<file path="src/rtl/decoded_op_queue_pkg.sv">
// Shared types and default sizes for the decode-to-rename micro-op queue.
package decoded_op_queue_pkg;

  localparam int DECODE_WIDTH           = 2;
  localparam int RENAME_WIDTH           = 2;
  localparam int DECODED_OP_QUEUE_DEPTH = 8;

  typedef logic [$clog2(DECODED_OP_QUEUE_DEPTH)-1:0] DecodedOpQueueIndexPath;
  typedef logic [$clog2(DECODED_OP_QUEUE_DEPTH):0]   DecodedOpQueueCountPath;

  // Micro-op payload carried from decode to rename.
  typedef struct packed {
    logic [15:0] opInfo;
    logic [31:0] pc;
    logic        bPred;
    logic [7:0]  opId;
  } RenameStageRegPath;

endpackage

</file>
<file path="src/rtl/decoded_op_queue_compactor.sv">
// Prefix popcount over the enqueue lanes: each lane gets the number of valid
// lanes below it (its write offset from tail), plus the total valid count.
module decoded_op_compactor #(
  parameter  int WIDTH = 2,
  localparam int CNT_W = $clog2(WIDTH + 1)
) (
  input  logic [WIDTH-1:0] valid,
  output logic [CNT_W-1:0] offset [WIDTH],
  output logic [CNT_W-1:0] total
);

  // Running sum across lanes in ascending order.
  always_comb begin
    logic [CNT_W-1:0] run;
    // NOTE: blocking assignments here are deliberate; each lane must see the
    // running sum already updated by all lower lanes within the same pass.
    run = '0;
    for (int i = 0; i < WIDTH; i++) begin
      offset[i] = run;
      run       = run + CNT_W'(valid[i]);
    end
    total = run;
  end

endmodule

</file>
<file path="src/rtl/decoded_op_queue.sv">
// In-order micro-op buffer between decode and rename. Valid decode lanes are
// compacted into a circular buffer; up to RENAME_WIDTH oldest entries are
// presented each cycle and consumed together unless rename stalls.
module decoded_op_queue
  import decoded_op_queue_pkg::*;
#(
  parameter int DECODE_WIDTH = decoded_op_queue_pkg::DECODE_WIDTH,
  parameter int RENAME_WIDTH = decoded_op_queue_pkg::RENAME_WIDTH,
  parameter int DEPTH        = DECODED_OP_QUEUE_DEPTH
) (
  input  logic                      clk,
  input  logic                      rst,
  input  logic                      flush,
  input  logic [DECODE_WIDTH-1:0]   enqValid,
  input  RenameStageRegPath         enqData [DECODE_WIDTH],
  output logic                      enqReady,
  output logic [RENAME_WIDTH-1:0]   deqValid,
  output RenameStageRegPath         deqData [RENAME_WIDTH],
  input  logic                      deqStall,
  output logic [$clog2(DEPTH):0]    count,
  output logic                      empty
);

  localparam int IDX_W = $clog2(DEPTH);
  localparam int CNT_W = IDX_W + 1;
  localparam int OFF_W = $clog2(DECODE_WIDTH + 1);

  RenameStageRegPath storage [DEPTH];
  logic [IDX_W-1:0]  head_ptr;
  logic [IDX_W-1:0]  tail_ptr;

  logic [OFF_W-1:0]  enq_off [DECODE_WIDTH];
  logic [OFF_W-1:0]  enq_n;
  logic [CNT_W-1:0]  deq_n;
  logic [CNT_W-1:0]  enq_acc;
  logic [CNT_W-1:0]  deq_acc;
  logic              do_enq;

  decoded_op_compactor #(.WIDTH(DECODE_WIDTH)) u_compactor (
    .valid  (enqValid),
    .offset (enq_off),
    .total  (enq_n)
  );

  // Ready and dequeue width depend on the registered count only, so no input
  // reaches an output combinationally.
  always_comb begin
    // NOTE: every output of this block gets a value before any condition is
    // evaluated, so no path can leave one unassigned and infer a latch.
    enqReady = (CNT_W'(DEPTH) - count) >= CNT_W'(DECODE_WIDTH);
    empty    = (count == '0);
    deq_n    = (count < CNT_W'(RENAME_WIDTH)) ? count : CNT_W'(RENAME_WIDTH);
    do_enq   = enqReady && !flush;
    enq_acc  = do_enq ? CNT_W'(enq_n) : '0;
    deq_acc  = (!deqStall && !flush) ? deq_n : '0;
  end

  // Present the oldest entries in order; the index wraps modulo DEPTH.
  always_comb begin
    deqValid = '0;
    for (int i = 0; i < RENAME_WIDTH; i++) begin
      deqValid[i] = CNT_W'(i) < deq_n;
      deqData[i]  = storage[head_ptr + IDX_W'(i)];
    end
  end

  // Write valid lanes at their compacted offsets from tail.
  // NOTE: the payload array has no reset; occupancy is tracked by the
  // pointers and count, so stale contents are never presented as valid.
  always_ff @(posedge clk) begin
    for (int i = 0; i < DECODE_WIDTH; i++) begin
      if (do_enq && enqValid[i]) begin
        storage[tail_ptr + IDX_W'(enq_off[i])] <= enqData[i];
      end
    end
  end

  // Pointer and occupancy update; flush wins over enqueue and dequeue.
  always_ff @(posedge clk or posedge rst) begin
    // NOTE: non-blocking assignments keep every register reading the
    // pre-edge values of the others.
    if (rst) begin
      head_ptr <= '0;
      tail_ptr <= '0;
      count    <= '0;
    end else if (flush) begin
      head_ptr <= '0;
      tail_ptr <= '0;
      count    <= '0;
    end else begin
      tail_ptr <= tail_ptr + IDX_W'(enq_acc);
      head_ptr <= head_ptr + IDX_W'(deq_acc);
      count    <= count + enq_acc - deq_acc;
    end
  end

  // Decode offering micro-ops while the queue is not ready is a protocol error.
  always_ff @(posedge clk) begin
    if (!rst) begin
      assert (enqReady || enq_n == '0)
        else $warning("decoded_op_queue: enqValid asserted while enqReady is low");
    end
  end

endmodule

</file>
<file path="config.mk">
export PLATFORM = ihp-sg13g2
export DESIGN_NAME = decoded_op_queue
export DESIGN_NICKNAME = d
export VERILOG_FILES = /design/src/rtl/decoded_op_queue_pkg.sv /design/src/rtl/decoded_op_queue_compactor.sv /design/src/rtl/decoded_op_queue.sv
export SDC_FILE = /design/constraint.sdc
export NUM_CORES = 1
export LEC_CHECK = 0
export BUFFER_PORTS_ARGS = -buffer_cell sg13g2_buf_2
export CAP_MARGIN = 20
export CORE_MARGIN = 20
export CORE_UTILIZATION = 35
export DETAILED_ROUTE_END_ITERATION = 6
export PLACE_DENSITY = 0.62
export SLEW_MARGIN = 20
export SYNTH_ARGS = -nofsm -noshare
export SYNTH_HDL_FRONTEND = slang
export SYNTH_SLANG_ARGS = --single-unit
</file>
<file path="constraint.sdc">
create_clock -name clk -period 1.6 [get_ports clk]
set_input_delay 0.32 -clock clk [delete_from_list [all_inputs] [get_ports clk]]
set_output_delay 0.32 -clock clk [all_outputs]
set_load 0.005 [all_outputs]
</file>
<file path="ihp-sg13g2_excerpts/config.mk">
# Excerpt of ihp-sg13g2/config.mk
# The design's config.mk overrides what is set with ?=.
export DONT_USE_CELLS += \
sg13g2_lgcp_1 \
sg13g2_sighold \
sg13g2_slgcp_1 \
sg13g2_dfrbp_2
export IO_PLACER_V ?= Metal2
export IO_PLACER_H ?= Metal3
export CORE_MARGIN ?= 17.5
export PLACE_DENSITY ?= 0.65
export MIN_ROUTING_LAYER    ?= Metal2
export MAX_ROUTING_LAYER    ?= Metal5
</file>
<file path="ihp-sg13g2_excerpts/tech.lef">
# Excerpt of ihp-sg13g2/lef/sg13g2_tech.lef
LAYER Metal2
  TYPE ROUTING ;
  DIRECTION VERTICAL ;
  PITCH 0.48 ;
  WIDTH 0.20 ;
END Metal2
LAYER Metal3
  TYPE ROUTING ;
  DIRECTION HORIZONTAL ;
  PITCH 0.42 ;
  WIDTH 0.20 ;
END Metal3
LAYER Metal4
  TYPE ROUTING ;
  DIRECTION VERTICAL ;
  PITCH 0.48 ;
  WIDTH 0.20 ;
END Metal4
LAYER Metal5
  TYPE ROUTING ;
  DIRECTION HORIZONTAL ;
  PITCH 0.42 ;
  WIDTH 0.20 ;
END Metal5
# Excerpt of ihp-sg13g2/lef/sg13g2_stdcell.lef
SITE CoreSite
  CLASS CORE ;
  SIZE 0.48 BY 3.78 ;
END CoreSite
</file>
<file path="ihp-sg13g2_excerpts/setRC.tcl">
# Excerpt of ihp-sg13g2/setRC.tcl
# kohm/um and pF/um, for estimates until the routed wires are extracted.
set_layer_rc -layer Metal2 -resistance 2.53519E-03 -capacitance 1.69121E-04
set_layer_rc -layer Metal3 -resistance 1.54329E-03 -capacitance 1.82832E-04
set_layer_rc -layer Metal4 -resistance 6.31424E-04 -capacitance 1.66454E-04
set_layer_rc -layer Metal5 -resistance 6.84051E-04 -capacitance 8.57431E-05
set_wire_rc -signal -resistance 2.07259E-03 -capacitance 1.73072E-04
set_wire_rc -clock -resistance 2.48603E-03 -capacitance 1.44812E-04
</file>
<file path="ihp-sg13g2_excerpts/cells.lib">
/* An excerpt, not the whole library; the values are those that the flow read. Cells: for some kinds
   of gate, the type with the most instances after synthesis. It also covers part of the worst setup
   path after layout. Some of that path's arcs have their delay table, with only the index points
   near the path's slews and loads. Of an arc's conditions, only those that set its delay on the
   path are kept. Other cells, attributes and tables are omitted. */
/* ihp-sg13g2/lib/sg13g2_stdcell_typ_1p20V_25C.lib */
library (sg13g2_stdcell_typ_1p20V_25C) {
  delay_model : table_lookup;
  capacitive_load_unit (1,pf);
  leakage_power_unit : "1pW";
  time_unit : "1ns";
  voltage_unit : "1V";
  input_threshold_pct_fall : 50;
  input_threshold_pct_rise : 50;
  nom_temperature : 25;
  nom_voltage : 1.2;
  output_threshold_pct_fall : 50;
  output_threshold_pct_rise : 50;
  slew_lower_threshold_pct_fall : 20;
  slew_lower_threshold_pct_rise : 20;
  slew_upper_threshold_pct_fall : 80;
  slew_upper_threshold_pct_rise : 80;
  operating_conditions (sg13g2_stdcell_typ_1p20V_25C) {
    process : 1;
    temperature : 25;
    voltage : 1.2;
  }
  lu_table_template (TIMING_DELAY_7x7ds1) {
    variable_1 : input_net_transition;
    variable_2 : total_output_net_capacitance;
  }
  cell (sg13g2_a21oi_1) {
    area : 9.072;
    pin (Y) {
      direction : "output";
      function : "!((A1*A2)+B1)";
      timing () {
        related_pin : "B1";
        timing_sense : negative_unate;
        timing_type : combinational;
        when : "(A1 * !A2)";
        cell_rise (TIMING_DELAY_7x7ds1) {
          index_1 ("0.0186, 0.0966, 0.174");
          index_2 ("0.001, 0.0234");
          values ( \
            "0.0442518, 0.177882", \
            "0.0714742, 0.213119", \
            "0.0880628, 0.246723" \
          );
        }
      }
    }
    pin (A1) {
      direction : "input";
      capacitance : 0.00301392;
      rise_capacitance : 0.00298592;
      fall_capacitance : 0.00304192;
    }
    pin (A2) {
      direction : "input";
      capacitance : 0.00304949;
      rise_capacitance : 0.00309582;
      fall_capacitance : 0.00300316;
    }
    pin (B1) {
      direction : "input";
      capacitance : 0.00287829;
      rise_capacitance : 0.0029488;
      fall_capacitance : 0.00280779;
    }
  }
  cell (sg13g2_buf_1) {
    area : 7.2576;
    cell_leakage_power : 110.317;
    pin (X) {
      direction : "output";
      function : "A";
      timing () {
        related_pin : "A";
        timing_sense : positive_unate;
        timing_type : combinational;
        cell_rise (TIMING_DELAY_7x7ds1) {
          index_1 ("0.0186, 0.0966");
          index_2 ("0.001, 0.0234");
          values ( \
            "0.0497009, 0.115315", \
            "0.0829743, 0.149228" \
          );
        }
      }
    }
    pin (A) {
      direction : "input";
      capacitance : 0.00226339;
      rise_capacitance : 0.00229273;
      fall_capacitance : 0.00223405;
    }
  }
  cell (sg13g2_buf_16) {
    area : 45.36;
    pin (X) {
      direction : "output";
      function : "A";
      timing () {
        related_pin : "A";
        timing_sense : positive_unate;
        timing_type : combinational;
        cell_rise (TIMING_DELAY_7x7ds1) {
          index_1 ("0.0186, 0.0966, 0.174");
          index_2 ("0.001, 0.3744, 0.624");
          values ( \
            "0.0559696, 0.129942, 0.174003", \
            "0.09361, 0.168776, 0.212744", \
            "0.118026, 0.195208, 0.238981" \
          );
        }
      }
    }
    pin (A) {
      direction : "input";
      capacitance : 0.0170499;
      rise_capacitance : 0.0173358;
      fall_capacitance : 0.016764;
    }
  }
  cell (sg13g2_dfrbpq_1) {
    area : 48.9888;
    cell_leakage_power : 510.516;
    pin (Q) {
      direction : "output";
      function : "IQ";
    }
    pin (CLK) {
      direction : "input";
      capacitance : 0.00276968;
      rise_capacitance : 0.00296935;
      fall_capacitance : 0.00253673;
    }
    pin (D) {
      direction : "input";
      capacitance : 0.00141962;
      rise_capacitance : 0.00140953;
      fall_capacitance : 0.00142972;
    }
    pin (RESET_B) {
      direction : "input";
      capacitance : 0.00508666;
      rise_capacitance : 0.00509659;
      fall_capacitance : 0.00507838;
    }
    ff (IQ,IQN) {
      clear : "RESET_B'";
      clocked_on : "CLK";
      next_state : "D";
    }
  }
  cell (sg13g2_dfrbpq_2) {
    area : 50.8032;
    pin (Q) {
      direction : "output";
      function : "IQ";
      timing () {
        related_pin : "CLK";
        timing_sense : non_unate;
        timing_type : rising_edge;
        cell_rise (TIMING_DELAY_7x7ds1) {
          index_1 ("0.0186, 0.0966");
          index_2 ("0.001, 0.0468");
          values ( \
            "0.167479, 0.239245", \
            "0.205028, 0.276785" \
          );
        }
      }
    }
    pin (CLK) {
      direction : "input";
      capacitance : 0.00277906;
      rise_capacitance : 0.00297907;
      fall_capacitance : 0.00254571;
    }
    pin (D) {
      direction : "input";
      capacitance : 0.00142328;
      rise_capacitance : 0.00141333;
      fall_capacitance : 0.00143324;
    }
    pin (RESET_B) {
      direction : "input";
      capacitance : 0.00513072;
      rise_capacitance : 0.00514108;
      fall_capacitance : 0.00512209;
    }
    ff (IQ,IQN) {
      clear : "RESET_B'";
      clocked_on : "CLK";
      next_state : "D";
    }
  }
  cell (sg13g2_mux2_1) {
    area : 18.144;
    cell_leakage_power : 246.339;
    pin (X) {
      direction : "output";
      function : "(!S*A0)+(S*A1)";
    }
    pin (A0) {
      direction : "input";
      capacitance : 0.00278055;
      rise_capacitance : 0.00282301;
      fall_capacitance : 0.00273808;
    }
    pin (A1) {
      direction : "input";
      capacitance : 0.00288461;
      rise_capacitance : 0.0029269;
      fall_capacitance : 0.00284232;
    }
    pin (S) {
      direction : "input";
      capacitance : 0.00505031;
      rise_capacitance : 0.00509659;
      fall_capacitance : 0.00500403;
    }
  }
  cell (sg13g2_mux4_1) {
    area : 38.1024;
    pin (X) {
      direction : "output";
      function : "(A0*(!S0*!S1))+(A1*(S0*!S1))+(A2*(!S0*S1))+(A3*(S0*S1))";
      timing () {
        related_pin : "A3";
        timing_sense : positive_unate;
        timing_type : combinational;
        cell_rise (TIMING_DELAY_7x7ds1) {
          index_1 ("0.0186, 0.0966");
          index_2 ("0.001, 0.0234");
          values ( \
            "0.138426, 0.21883", \
            "0.174003, 0.254582" \
          );
        }
      }
    }
    pin (A0) {
      direction : "input";
      capacitance : 0.0027824;
      rise_capacitance : 0.00282588;
      fall_capacitance : 0.00273892;
    }
    pin (A1) {
      direction : "input";
      capacitance : 0.00275974;
      rise_capacitance : 0.00280055;
      fall_capacitance : 0.00271894;
    }
    pin (A2) {
      direction : "input";
      capacitance : 0.00278105;
      rise_capacitance : 0.0028228;
      fall_capacitance : 0.0027393;
    }
    pin (A3) {
      direction : "input";
      capacitance : 0.00284281;
      rise_capacitance : 0.00288339;
      fall_capacitance : 0.00280222;
    }
    pin (S0) {
      direction : "input";
      capacitance : 0.00824878;
      rise_capacitance : 0.00983066;
      fall_capacitance : 0.0066669;
    }
    pin (S1) {
      direction : "input";
      capacitance : 0.00501805;
      rise_capacitance : 0.0050733;
      fall_capacitance : 0.0049628;
    }
  }
  cell (sg13g2_nand2_1) {
    area : 7.2576;
    cell_leakage_power : 81.2456;
    pin (Y) {
      direction : "output";
      function : "!(A*B)";
    }
    pin (A) {
      direction : "input";
      capacitance : 0.00288593;
      rise_capacitance : 0.00292764;
      fall_capacitance : 0.00284422;
    }
    pin (B) {
      direction : "input";
      capacitance : 0.00297812;
      rise_capacitance : 0.00309603;
      fall_capacitance : 0.0028602;
    }
  }
  cell (sg13g2_nor2_2) {
    area : 10.8864;
    pin (Y) {
      direction : "output";
      function : "!(A+B)";
      timing () {
        related_pin : "A";
        timing_sense : negative_unate;
        timing_type : combinational;
        cell_fall (TIMING_DELAY_7x7ds1) {
          index_1 ("0.0186, 0.0966, 0.174");
          index_2 ("0.001, 0.0234");
          values ( \
            "0.0236448, 0.0508169", \
            "0.0488899, 0.091966", \
            "0.0630889, 0.119788" \
          );
        }
      }
    }
    pin (A) {
      direction : "input";
      capacitance : 0.00580332;
      rise_capacitance : 0.0057576;
      fall_capacitance : 0.00584904;
    }
    pin (B) {
      direction : "input";
      capacitance : 0.00560432;
      rise_capacitance : 0.00575112;
      fall_capacitance : 0.00545751;
    }
  }
  cell (sg13g2_o21ai_1) {
    area : 9.072;
    cell_leakage_power : 126.64;
    pin (Y) {
      direction : "output";
      function : "!((A1+A2)*B1)";
    }
    pin (A1) {
      direction : "input";
      capacitance : 0.00337155;
      rise_capacitance : 0.00346418;
      fall_capacitance : 0.00327892;
    }
    pin (A2) {
      direction : "input";
      capacitance : 0.0033406;
      rise_capacitance : 0.00352754;
      fall_capacitance : 0.00315366;
    }
    pin (B1) {
      direction : "input";
      capacitance : 0.00320963;
      rise_capacitance : 0.00329962;
      fall_capacitance : 0.00311964;
    }
  }
}
</file>
; ---- After elaboration in Yosys (flattened, before gate mapping)
; Memory sizes are Yosys's and may differ from the RTL's.
; Index checks and enable logic that the tools add are counted.
[op_classes]
n_lt_le_gt_ge = 4
n_addsub = 8
n_mux = 10
reduce_logical = 7
[ops]
columns = operator, n
row1 = $mux 4, 3
row2 = $lt 1x4->1 const A, 2
row3 = $mux 3, 2
row4 = $add 4x2->4, 1
row5 = $ge 4x2->1 const B, 1
row6 = $logic_and 1x1->1, 4
row7 = $logic_not 4->1, 1
row8 = $lt 4x2->1 const B, 1
row9 = $mux 1, 4
row10 = $sub 4x4->4, 1
row11 = $sub 4x4->4 const A, 1
row12 = $add 3x1->3, 1
row13 = $add 3x1->3 const B, 1
row14 = $add 3x2->3, 1
row15 = $add 3x3->3, 1
row16 = $add 1x1->2, 1
row17 = $logic_not 1->1, 2
row18 = $mux 2, 1
[word_totals]
n_memories = 1
mem_bits_rw = 456
wordCells = 33
inputBits = 120
out_inout_bits = 122
reg_bits = 10
[memory_table]
columns = name, depth, word_bits, read_ports, rd_ports_with_merged_regs, wr, line_no
row1 = storage, 8, 57, 2, 0, 2, decoded_op_queue.sv:28  ; RenameStageRegPath storage [DEPTH];

; ---- Depth between registers and ports, before layout
[logic_depth]
word_depth = 7
ltp_mapped = 12
mapped_depth_nobuf = 5

; ---- Modules after synthesis
; Synthesis repeated with hierarchy kept, for this count alone.
[hier_totals]
hier_cells = 2694
area_unflattened_um2 = 56626.3
[modules_own_cells]
columns = mod, cells_each, seq_area_each_um2, instances, area_per_inst_um2
row1 = decoded_op_queue, 2687, 22828.8, 1, 56566.5
row2 = decoded_op_compactor, 7, 0.0, 1, 59.9

; ---- Worst setup path after synthesis
; No wires, ideal clock.
[synth_timing]
path_type = register to output
from = register head_ptr[2]
to = output deqData[100] (netlist name)
arrival_ns = 1.074
required_ns = 1.280
slack_ns = 0.206
stages_incl_launch_ff = 5
n_path_buf = 3
path_cell_list = dfrbpq_1 > buf_1 > buf_1 > buf_1 > mux4_1
[synth_lines]
columns = element, line_no
row1 = start: declaration, decoded_op_queue.sv:29  ; logic [IDX_W-1:0] head_ptr;
row2 = start signal: assignment, decoded_op_queue.sv:92  ; head_ptr <= head_ptr + IDX_W'(deq_acc);
row3 = end: declaration, decoded_op_queue.sv:18  ; output RenameStageRegPath deqData [RENAME_WIDTH],

; ---- The excerpt's cells in the synthesized netlist
[synth_cell_usage]
columns = cell_type, n, total_area_um2
row1 = mux2_1, 507, 9199.0
row2 = dfrbpq_1, 466, 22828.8
row3 = o21ai_1, 414, 3755.8
row4 = nand2_1, 294, 2133.7
row5 = buf_1, 196, 1422.5
row6 = mux4_1, 108, 4115.1
row7 = a21oi_1, 77, 698.5
row8 = buf_16, 8, 362.9
row9 = nor2_2, 1, 10.9
row10 = types not in the excerpt (22), 653, 6291.6
row11 = all cells, 2724, 50818.8

; ---- Worst setup path after layout, arc by arc
; Extracted parasitics: loads include the wires, and delays are computed at the effective capacitance, not at the whole load.
[layout_path_start]
path_type = register to output
launch_clock_arrival_ns = 0.3425
[layout_arcs]
columns = cell_type, pins, edges, wire_delay_in_ns, input_slew_ns, output_load_pF, cell_delay_ns
row1 = dfrbpq_2, CLK to Q, rise to rise, 0.0000, 0.0263, 0.0291, 0.2150
row2 = buf_8, A to X, rise to rise, 0.0002, 0.0702, 0.0389, 0.0955
row3 = buf_2, A to X, rise to rise, 0.0006, 0.0337, 0.0190, 0.0908
row4 = buf_16, A to X, rise to rise, 0.0002, 0.0489, 0.1118, 0.0906
row5 = buf_16, A to X, rise to rise, 0.0045, 0.0422, 0.0316, 0.0734
row6 = buf_1, A to X, rise to rise, 0.0003, 0.0227, 0.0112, 0.0814
row7 = nor2_2, A to Y, rise to fall, 0.0001, 0.0540, 0.0036, 0.0391
row8 = a21oi_1, B1 to Y, fall to rise, 0.0000, 0.0250, 0.0086, 0.0918
row9 = mux4_1, A3 to X, rise to rise, 0.0001, 0.0958, 0.0149, 0.2234
row10 = buf_2, A to X, rise to rise, 0.0004, 0.0796, 0.0073, 0.0950
[layout_capture]
arrival_ns = 1.4449
required_ns = 1.2800
slack_ns = -0.1649

==> impl_metrics.ini <==
[status]
status = complete, but fails checks
violations = fanout limit, setup timing

[power]
pwr_density_cell_nw_per_um2 = 678.2
max-vdd-ir-drop_v = 0.01699
p_leak_nw = 5392
power.total_w = 0.04492

[die]
ios = 242
dieHeight_um = 421.1
fp.dieArea_um2 = 177300
die_x_um = 421.1
core_um2 = 143900
start_util_pct = 35.32
placementRows = 100
tap_cells = 0

[clock_tree]
cts-root-buf = buf_16
h-tree-depth = 4
clock_path_buffers = 3
cts_tree = done
clk_pin_slew_ns = 0.03
cts_num_sinks = 466
cts-buffers-inserted = 76
insertion_delay_ns = 0.34

[timing]
slew_violations = 0
fmax_mhz = 566.6
drv_fanout = 1
period_needed_ns = 1.765
setup_tns_ns = -11.89
slew_headroom_pct = 87.31
clock_skew_ns = 0.01477
period_share_pct = 110.3
setup_viol = 174
hold_violations = 0
tightest_slew_ns = 0.3183
whs_ns = 0.2119
setup_ws_ns = -0.1649
rsz0062_at_grt = true

[placement]
gp_congestion = 0.5179
detailed_place_hpwl_um = 92140
place_inst = 3542
numPortBuffers = 241
dpl-instance-area_um2 = 58430

[routing]
num_vias = 21780
drt_first_pass_iters = 5
vias_per_cell = 5.909
drt-total-wl_um = 119900
drc_errors = 0
drtIter0Drc = 864
drt-wirelength-per-cell_um = 32.54
ant_nets = 0

[worst_setup_path]
crit_path_max_incr_delay_ns = 0.22
worstPathMaxFanout = 7
worst_setup_path_start_kind = flop
arrival_ns = 1.44
crit_buf_inv = 6
end_kind = primary output
crit_type = reg -> out
crit_chain = buf_8 > buf_2 > buf_16 > buf_16 > buf_1 > nor2_2 > a21oi_1 > mux4_1 > buf_2
slowest_stage = dfrbpq_2
critical_path.top_delay_family = buffers and inverters
cp.required_ns = 1.28
rrSetupSlack_ns = -0.08

[global_routing]
grt_pass1_wl_um = 172800
grt_max_degree = 17
antenna_found_initial = 0
grt_pass1_vias = 22710
grt_remaining_overflow = 0
grt_usage_pct = 8.506

[synthesis]
ys_seq_area_share_pct = 44.92
ys_warn_count = 1
syn_inst = 2724
ys_seq_elements = 466
yosysUniqueCellTypes = 31
ys.flop_type = dfrbpq_1
avgSynthCellArea_um2 = 18.66
synth_area_um2 = 50820

[layout]
final_cell_count_no_fill = 3685
area.growth.synth_to_final_pct = 30.32
nFillCells = 8286
stdcell_area_um2 = 66230
drive_gt1_share_pct = 21.57
fin_nets = 3801
antenna_cells = 0

[worst_hold_path]
hold_path.class = in -> async

[job]
cap_violations = 0
==> flip-flops by register name (all words and copies together), names as in the netlist <==
name      count
count         4
head_ptr      3
storage     456
tail_ptr      3
==> cell usage after synthesis, types with 4 or more instances <==
| master | number | share of area, % |
|---|---|---|
| a21oi_1 | 77 | 1.4 |
| buf_8 | 31 | 1.4 |
| nor2_1 | 75 | 1.1 |
| nand2_1 | 294 | 4.2 |
| nand3_1 | 7 | 0.12 |
| and2_1 | 4 | 0.071 |
| buf_1 | 196 | 2.8 |
| buf_2 | 87 | 1.6 |
| o21ai_1 | 414 | 7.4 |
| nand4_1 | 61 | 1.3 |
| inv_1 | 183 | 2.0 |
| buf_16 | 8 | 0.71 |
| mux2_1 | 507 | 18 |
| nor2b_1 | 15 | 0.27 |
| mux4_1 | 108 | 8.1 |
| dfrbpq_1 | 466 | 45 |
| a21o_1 | 60 | 1.5 |
| buf_4 | 33 | 0.94 |
| xnor2_1 | 6 | 0.17 |
| a22oi_1 | 68 | 1.5 |
| nor3_1 | 6 | 0.11 |
==> final timing paths <==
path / start / end / depth (start not counted)
setup / recovery: head_ptr[1]$_DFF_PP0_ / deqData[11] / 9
hold / removal: rst / count[2]$_DFF_PP0_ / 2
setup reg to reg: count[2]$_DFF_PP0_ / storage[4][21]$_DFFE_PP_ / 12
hold reg to reg: storage[5][39]$_DFFE_PP_ / storage[5][39]$_DFFE_PP_ / 2
max in group asynchronous: rst / count[1]$_DFF_PP0_ / 3
min in group clk: enqData[69] / storage[0][12]$_DFFE_PP_ / 3
==> worst reg2reg max path, delay by kind of cell (launching register included) <==
family	cells	stage delay, ns
DFF	1	0.19
AOI/OAI and AO/OA	2	0.36
buffers and inverters	7	0.69
and+or+nand+nor	3	0.35
==> logic make-up (layout without fill, tap and decap cells) <==
group	count (synthesis)	after routing	synth area share [%]
multiplexers	615	615	26.20
AND/OR/NAND/NOR	473	473	7.398
other	1	456	0.01428
XOR/XNOR	9	9	0.2571
AO/OA/AOI/OAI	622	622	11.80
buffers and inverters	538	1044	9.408
flip-flops	466	466	44.92
==> metal layers <==
metal,global-route usage (%),vias to the layer above,wire length [um]
Metal2,19.26,10050,61660
Metal1,-,11460,-
Metal5,0,-,0
Metal4,0.02590,0,1735
Metal3,15.09,275,56520
==> metrics by stage <==
| step | util (%) | setup slack (ns) |
|---|---|---|
| global placement | 40.61 | -0.09648 |
| floorplan | - | 0.2057 |
| detailed placement | 40.61 | -0.1110 |
| CTS | 44.33 | -0.2018 |
| finish | 46.03 | -0.1649 |
| global route | 46.03 | -0.3380 |
==> power by group <==
group / switching (W) / internal [W] / total (W)
registers: 0.00143 / 0.0206 / 0.0221
clock network: 0.00387 / 0.00744 / 0.0113
logic: 0.00491 / 0.00663 / 0.0115
total: 0.0102 / 0.0347 / 0.0449
==> timing repair <==
action                                  in CTS  in global routing
hold buffers                                 0                  0
cloned                                       0                  0
endpoints found under the setup margin     188                449
setup buffers                               14                 50
pin swaps                                    7                 31
endpoints found under the hold margin        0                  0
resized for setup                          204                212
==> area by class of cell <==
| type | count | area, um^2 | share of cell area (%) |
|---|---|---|---|
| clock buffer | 82 | 3720 | 5.616 |
| inverter | 183 | 996.1 | 1.504 |
| multi-input combinational | 1719 | 23450 | 35.41 |
| sequential | 466 | 22840 | 34.49 |
| tie | 456 | 3309 | 4.997 |
| timing repair buffer | 779 | 11910 | 17.98 |
==> layout by cell type, fill, tap and decap left out, types with 61 or more instances in the layout <==
cell	n
buf_16	159
nand4_1	61
buf_2	346
buf_8	129
mux2_1	477
buf_1	146
inv_1	183
nor2_1	61
o21ai_1	414
dfrbpq_1	460
mux4_1	108
tiehi	456
buf_4	81
a22oi_1	68
nand2_1	289
(Power assumes the default switching activity.)
